===== src/rtl/shake_absorb_loader.sv =====
// SHAKE128/256 input stage: packs header-framed message words into rate blocks,
// applies SHAKE padding and double-buffers one completed block for the permutation.
module shake_absorb_loader #(
  parameter int unsigned W     = 64,
  parameter int unsigned LEN_W = 32
) (
  input  logic                  clk,
  input  logic                  rst,
  input  logic                  valid_in,
  input  logic [W-1:0]          data_in,
  input  logic [LEN_W-1:0]      len_in,
  input  logic                  mode_in,
  output logic                  ready_out,
  output logic [(1344/W)*W-1:0] block_out,
  output logic                  block_valid,
  input  logic                  block_ready,
  output logic                  block_last,
  output logic                  block_mode,
  output logic                  busy
);

  localparam int unsigned BPW            = W / 8;
  localparam int unsigned MAX_RATE_WORDS = 1344 / W;
  localparam int unsigned IW             = $clog2(MAX_RATE_WORDS + 1);
  localparam logic [IW-1:0] RateLast128  = IW'(1344 / W - 1);
  localparam logic [IW-1:0] RateLast256  = IW'(1088 / W - 1);

  typedef enum logic [1:0] {StIdle, StAbsorb, StFull} state_e;

  state_e                      r_state, w_state_next;
  logic                        r_mode;
  logic [LEN_W-1:0]            r_remaining, w_remaining_next;
  logic [IW-1:0]               r_word_idx;
  logic                        r_pad_done;
  logic [MAX_RATE_WORDS*W-1:0] r_asm;
  logic [MAX_RATE_WORDS*W-1:0] r_block_out;
  logic                        r_block_valid, r_block_last, r_block_mode;

  logic          w_ready;
  logic          w_hdr;
  logic          w_we;
  logic          w_set_pad;
  logic          w_load;
  logic [W-1:0]  w_word;
  logic [IW-1:0] w_last_idx;

  assign w_last_idx = r_mode ? RateLast256 : RateLast128;

  always_comb begin
    w_state_next     = r_state;
    w_remaining_next = r_remaining;
    w_ready          = 1'b0;
    w_hdr            = 1'b0;
    w_we             = 1'b0;
    w_set_pad        = 1'b0;
    w_load           = 1'b0;
    w_word           = '0;
    unique case (r_state)
      StIdle: begin
        w_ready = 1'b1;
        if (valid_in && !rst) begin
          w_hdr        = 1'b1;
          w_state_next = StAbsorb;
        end
      end
      StAbsorb: begin
        if (r_pad_done) begin
          w_we = 1'b1;
        end else if (r_remaining == '0) begin
          w_we        = 1'b1;
          w_set_pad   = 1'b1;
          w_word[7:0] = 8'h1F;
        end else if (r_remaining >= LEN_W'(BPW)) begin
          w_ready = 1'b1;
          if (valid_in && !rst) begin
            w_we             = 1'b1;
            w_word           = data_in;
            w_remaining_next = r_remaining - LEN_W'(BPW);
          end
        end else begin
          w_ready = 1'b1;
          if (valid_in && !rst) begin
            w_we             = 1'b1;
            w_set_pad        = 1'b1;
            w_remaining_next = '0;
            // Keep the valid tail bytes, drop the rest, domain byte right after.
            for (int b = 0; b < BPW; b++) begin
              if (LEN_W'(b) < r_remaining) begin
                w_word[b*8 +: 8] = data_in[b*8 +: 8];
              end else if (LEN_W'(b) == r_remaining) begin
                w_word[b*8 +: 8] = 8'h1F;
              end
            end
          end
        end
        if (w_we && (r_pad_done || w_set_pad) && (r_word_idx == w_last_idx)) begin
          w_word[W-1 -: 8] = w_word[W-1 -: 8] | 8'h80;
        end
        if (w_we && (r_word_idx == w_last_idx)) begin
          w_state_next = StFull;
        end
      end
      StFull: begin
        if (!r_block_valid || block_ready) begin
          w_load       = 1'b1;
          w_state_next = r_pad_done ? StIdle : StAbsorb;
        end
      end
      default: w_state_next = StIdle;
    endcase
  end

  always_ff @(posedge clk) begin
    if (rst) begin
      r_state       <= StIdle;
      r_mode        <= 1'b0;
      r_remaining   <= '0;
      r_word_idx    <= '0;
      r_pad_done    <= 1'b0;
      r_asm         <= '0;
      r_block_out   <= '0;
      r_block_valid <= 1'b0;
      r_block_last  <= 1'b0;
      r_block_mode  <= 1'b0;
    end else begin
      r_state <= w_state_next;
      if (w_hdr) begin
        r_mode      <= mode_in;
        r_remaining <= len_in;
        r_word_idx  <= '0;
        r_pad_done  <= 1'b0;
        r_asm       <= '0;
      end
      if (w_we) begin
        for (int i = 0; i < MAX_RATE_WORDS; i++) begin
          if (r_word_idx == IW'(i)) begin
            r_asm[i*W +: W] <= w_word;
          end
        end
        r_word_idx  <= r_word_idx + 1'b1;
        r_remaining <= w_remaining_next;
        if (w_set_pad) begin
          r_pad_done <= 1'b1;
        end
      end
      // A reload in the same cycle as a consumer handshake keeps block_valid high.
      if (w_load) begin
        r_block_out   <= r_asm;
        r_block_valid <= 1'b1;
        r_block_last  <= r_pad_done;
        r_block_mode  <= r_mode;
        r_asm         <= '0;
        r_word_idx    <= '0;
      end else if (block_ready) begin
        r_block_valid <= 1'b0;
      end
    end
  end

  assign ready_out   = w_ready && !rst;
  assign block_out   = r_block_out;
  assign block_valid = r_block_valid;
  assign block_last  = r_block_last;
  assign block_mode  = r_block_mode;
  assign busy        = (r_state != StIdle);

endmodule

===== config.mk =====
export PLATFORM = ihp-sg13g2
export DESIGN_NAME = shake_absorb_loader
export DESIGN_NICKNAME = d
export VERILOG_FILES = /design/src/rtl/shake_absorb_loader.sv
export SDC_FILE = /design/constraint.sdc
export NUM_CORES = 2
export LEC_CHECK = 0
export ABC_AREA = 1
export BUFFER_PORTS_ARGS = -buffer_cell sg13g2_buf_2
export CAP_MARGIN = 20
export CORE_UTILIZATION = 50
export CTS_BUF_LIST = sg13g2_buf_16
export DETAILED_ROUTE_END_ITERATION = 7
export PLACE_DENSITY = 0.72
export SYNTH_ARGS = -nofsm -noshare
export SYNTH_HDL_FRONTEND = slang
export SYNTH_SLANG_ARGS = --single-unit

===== constraint.sdc =====
create_clock -name clk -period 4.24 [get_ports clk]
set_clock_uncertainty 0.05 [all_clocks]
set_input_delay 0 -clock clk [delete_from_list [all_inputs] [get_ports clk]]
set_output_delay 0 -clock clk [all_outputs]
set_load 0.01 [all_outputs]

==> impl_metrics.csv <==
group,metric,value,unit
floorplanning,die_area,524000,um2
pwr,vdd_drop_max,8.90,mV
cells_and_area,utilization,61.6,%
worst_setup_path,r2r_start,"r_state[1]",
pwr,clkPwrFrac,40.0,%
pwr,swShare,15.5,%
clock_network,cts_buffers,423,
floorplanning,start_util,50.4,%
worst_setup_path,required,4550,ps
clock_network,clk_pin_slew,30,ps
cells_and_area,areaGrowthSynthToFinish,22.2,%
floorplanning,pin_count,1450,
logic_synthesis,ys_warn_count,1,
route,firstDrtPassIters,5,
status,violations,"fanout limit",
pwr,pwr-share-seq,57.8,%
clock_network,worstSkewPairLatency,480,ps
clock_network,clockBufferDepth,4,
cells_and_area,fill_cells,24400,
timing,fin_crit_sh,88.8,%
pwr,p_leak,13.0,uW
timing,rsz0062_at_grt,"false",
route,wl_metal4,40900,um
global_route,antenna_found_initial,41,
hold_path,min_path_cells,5,
logic_synthesis,yosysTopAreaCellShare,56.4,%
floorplanning,rows,181,
pwr,net-switching-power,9400,uW
placement,io_buffer_count,1449,
logic_synthesis,synthTopCellsByCount,"3554 x nand2_1, 2732 x dfrbpq_1, 1913 x nor2_1",
route,route.detailed.drc,0,
logic_synthesis,synth_area_leaders,"dfrbpq_1 56%, nand2_1 11%, a21oi_1 5.9%",
clock_network,cts.sink_count,2732,
worst_setup_path,cp_slowest_cell,"nor2_1",
pwr,combinationalPowerShare,2.2,%
timing,setup_tns,0,ps
route,ant_nets,0,
run,maxCapViolations,0,
pwr,powerDensity,209,nW/um2
timing,max-slew-margin-rel,35.2,%
worst_setup_path,endpoint_kind,"register",
placement,dp_hpwl,566000,um
worst_setup_path,critPathLaunchType,"primary input",
timing,fanout_violations,2,
timing,finalHoldViolCount,0,
floorplanning,taps,0,
floorplanning,die_w,724,um
timing,timing.fmax,0.266,GHz
global_route,grt_usage,16.7,%
floorplanning,core,471000,um2
placement,gp_congestion,0.639,
logic_synthesis,netlist_instances,15100,
clock_network,root_buffer,"buf_16",
worst_setup_path,reg2reg_to,"r_asm[1105]",
pwr,power.internal,51200,uW
worst_setup_path,reg2reg_slack,710,ps
route,wl_per_cell,34.9,um
hold_path,hold_class,"primary input to register",
logic_synthesis,netlist_area,237000,um2
route,wl,710000,um
cells_and_area,fin_cells,20400,
timing,fin_ws,476,ps
global_route,first_global_vias,110000,
worst_setup_path,crit_top_cell,"buf_1",
logic_synthesis,yosysSeqAreaShare,56.4,%
worst_setup_path,critPathKind,"primary input to register",
placement,dpl.cell_count,19800,
worst_setup_path,path_cells,"dlygate4sd3_1, buf_2, dlygate4sd3_1, inv_1, nand2_1, nand2_1, nor2_1, nor2_1, inv_1, buf_1, buf_1, buf_1, buf_1, buf_1, nor3_1",
clock_network,cts_max_level,6,
clock_network,cts_tree,"built",
timing,drv_slew,0,
clock_network,postCtsSetupBuffers,0,
route,metal2Wirelength,309000,um
timing,post-route-min-period,3760,ps
logic_synthesis,ys_ff_latch,2732,
route,wl_metal3,357000,um
status,outcome,"complete, but fails checks",
worst_setup_path,worstPathArrival,4070,ps
logic_synthesis,synthFlopType,"dfrbpq_1",
hold_path,min-delay-start,"data_in[6]",
route,drt_iter0_markers,8664,
route,drt-vias-per-instance,5.58,
worst_setup_path,cp_max_fo,8,
logic_synthesis,yosysTopAreaCell,"dfrbpq_1",
worst_setup_path,cpPeakStageDelay,870,ps
cells_and_area,layout-drive-gt1-share,13.7,%
cells_and_area,nNetsFinal,20400,
global_route,grt_pass1_wl,966000,um
logic_synthesis,syn_avg_cell_area,15.7,um2
clock_network,ctsResizeCount,0,
worst_setup_path,worstRegToRegCells,10,
placement,preCtsSetupSlack,652,ps
logic_synthesis,yosysUniqueCellTypes,30,
route,via_count,113000,
floorplanning,die_h,724,um
hold_path,min_to,"r_asm[902]",
global_route,grt_max_degree,17,
global_route,overflow,0,
timing,worstMarginPinSlew,1620,ps
logic_synthesis,yosysMostFrequentCell,"nand2_1",
timing,setup_viol,0,
## registers in the layout (all words and copies together), names as in the netlist
signal,count
block_valid,1
block_mode,1
block_out,1344
r_remaining,32
r_mode,1
block_last,1
r_state,2
r_pad_done,1
r_asm,1344
r_word_idx,5
## worst max-delay path, delay by kind of cell
family,cells,cell delay (ps)
buffers and inverters,10,2410
AND/OR/NAND/NOR,5,1670
## metal layers
metal   GRT usage, %  share of wire [%]
Metal2          35.2                 43
Metal3          30.6                 50
Metal5         0.147               0.42
Metal4          1.01                5.8
## cell families after synthesis
kind of cell              count (synthesis)  synth area share (%)
and+or+nand+nor                        6510                  21.3
AOI/OAI and AO/OA                      3056                  11.7
buffers and inverters                  2816                  10.6
DFF                                    2732                  56.4
xor gates and xnor gates                  3                0.0184
other                                     1               0.00306
## metrics by stage
stage / area, um2 / hold WS [ps] / power [uW]
CTS: 290000 / 0.732 / 60300
global placement: 267000 / 132 / 36500
finish: 290000 / 162 / 60600
detailed placement: 267000 / 139 / 36500
floorplan: 257000 / 49.4 / 36100
global route: 290000 / 76.0 / 61400
## repair_timing
action / 4_1_cts / 5_1_grt
setup endpoints to repair: 0 / 0
endpoints found under the hold margin: 176 / 0
hold buffers: 123 / 0
## how the worst max path moves through the flow
stage / from / to / slack [ps] / cells past startpoint
4_1_cts: r_state[0] / r_asm[485] / 640 / 11
6_report: block_ready / r_asm[1105] / 480 / 15
2_1_floorplan: r_remaining[3] / r_asm[367] / 2430 / 19
5_1_grt: r_state[0] / r_asm[485] / 360 / 11
3_5_place_dp: r_state[0] / r_asm[485] / 650 / 11
3_3_place_gp: r_state[1] / r_asm[1105] / 690 / 10
## area by class of cell
| class | instances | area (um2) | area share, % |
|---|---|---|---|
| timing repair buffer | 3389 | 28900 | 9.96 |
| multi-input combinational | 9569 | 78300 | 27.0 |
| clock buffer | 465 | 21100 | 7.27 |
| clock inverter | 1 | 10.9 | 0.00375 |
| tie | 2732 | 19800 | 6.84 |
| antenna | 10 | 54.4 | 0.0188 |
| inverter | 1455 | 7940 | 2.74 |
| sequential | 2732 | 134000 | 46.2 |
## layout by cell type (no fill, tap or decap)
master         count
a21oi_1         1556
a21oi_2            5
a22oi_1            2
and2_1             1
antennanp         10
buf_1           1685
buf_16           465
buf_2           1544
buf_4             27
buf_8             10
dfrbpq_1        2732
dlygate4sd3_1    123
inv_1           1449
inv_2              4
inv_4              3
nand2_1         3554
nand2_2          246
nand2b_1           7
nand3_1          102
nand3b_1           3
nand4_1           21
nor2_1          1913
nor2_2           462
nor2b_1          109
nor2b_2           11
nor3_1            75
nor3_2             1
nor4_1             5
o21ai_1         1493
tiehi           2732
xnor2_1            2
xor2_1             1
## power by group through the flow
stage	Clock [uW]	Combinational, uW	Sequential (uW)
2_1_floorplan	0	796	35300
3_3_place_gp	0	1190	35300
3_5_place_dp	0	1200	35300
4_1_cts	24100	1270	35000
5_1_grt	25000	1490	35000
6_report	24200	1350	35000
Note: power is estimated with default switching activity, not from simulation.
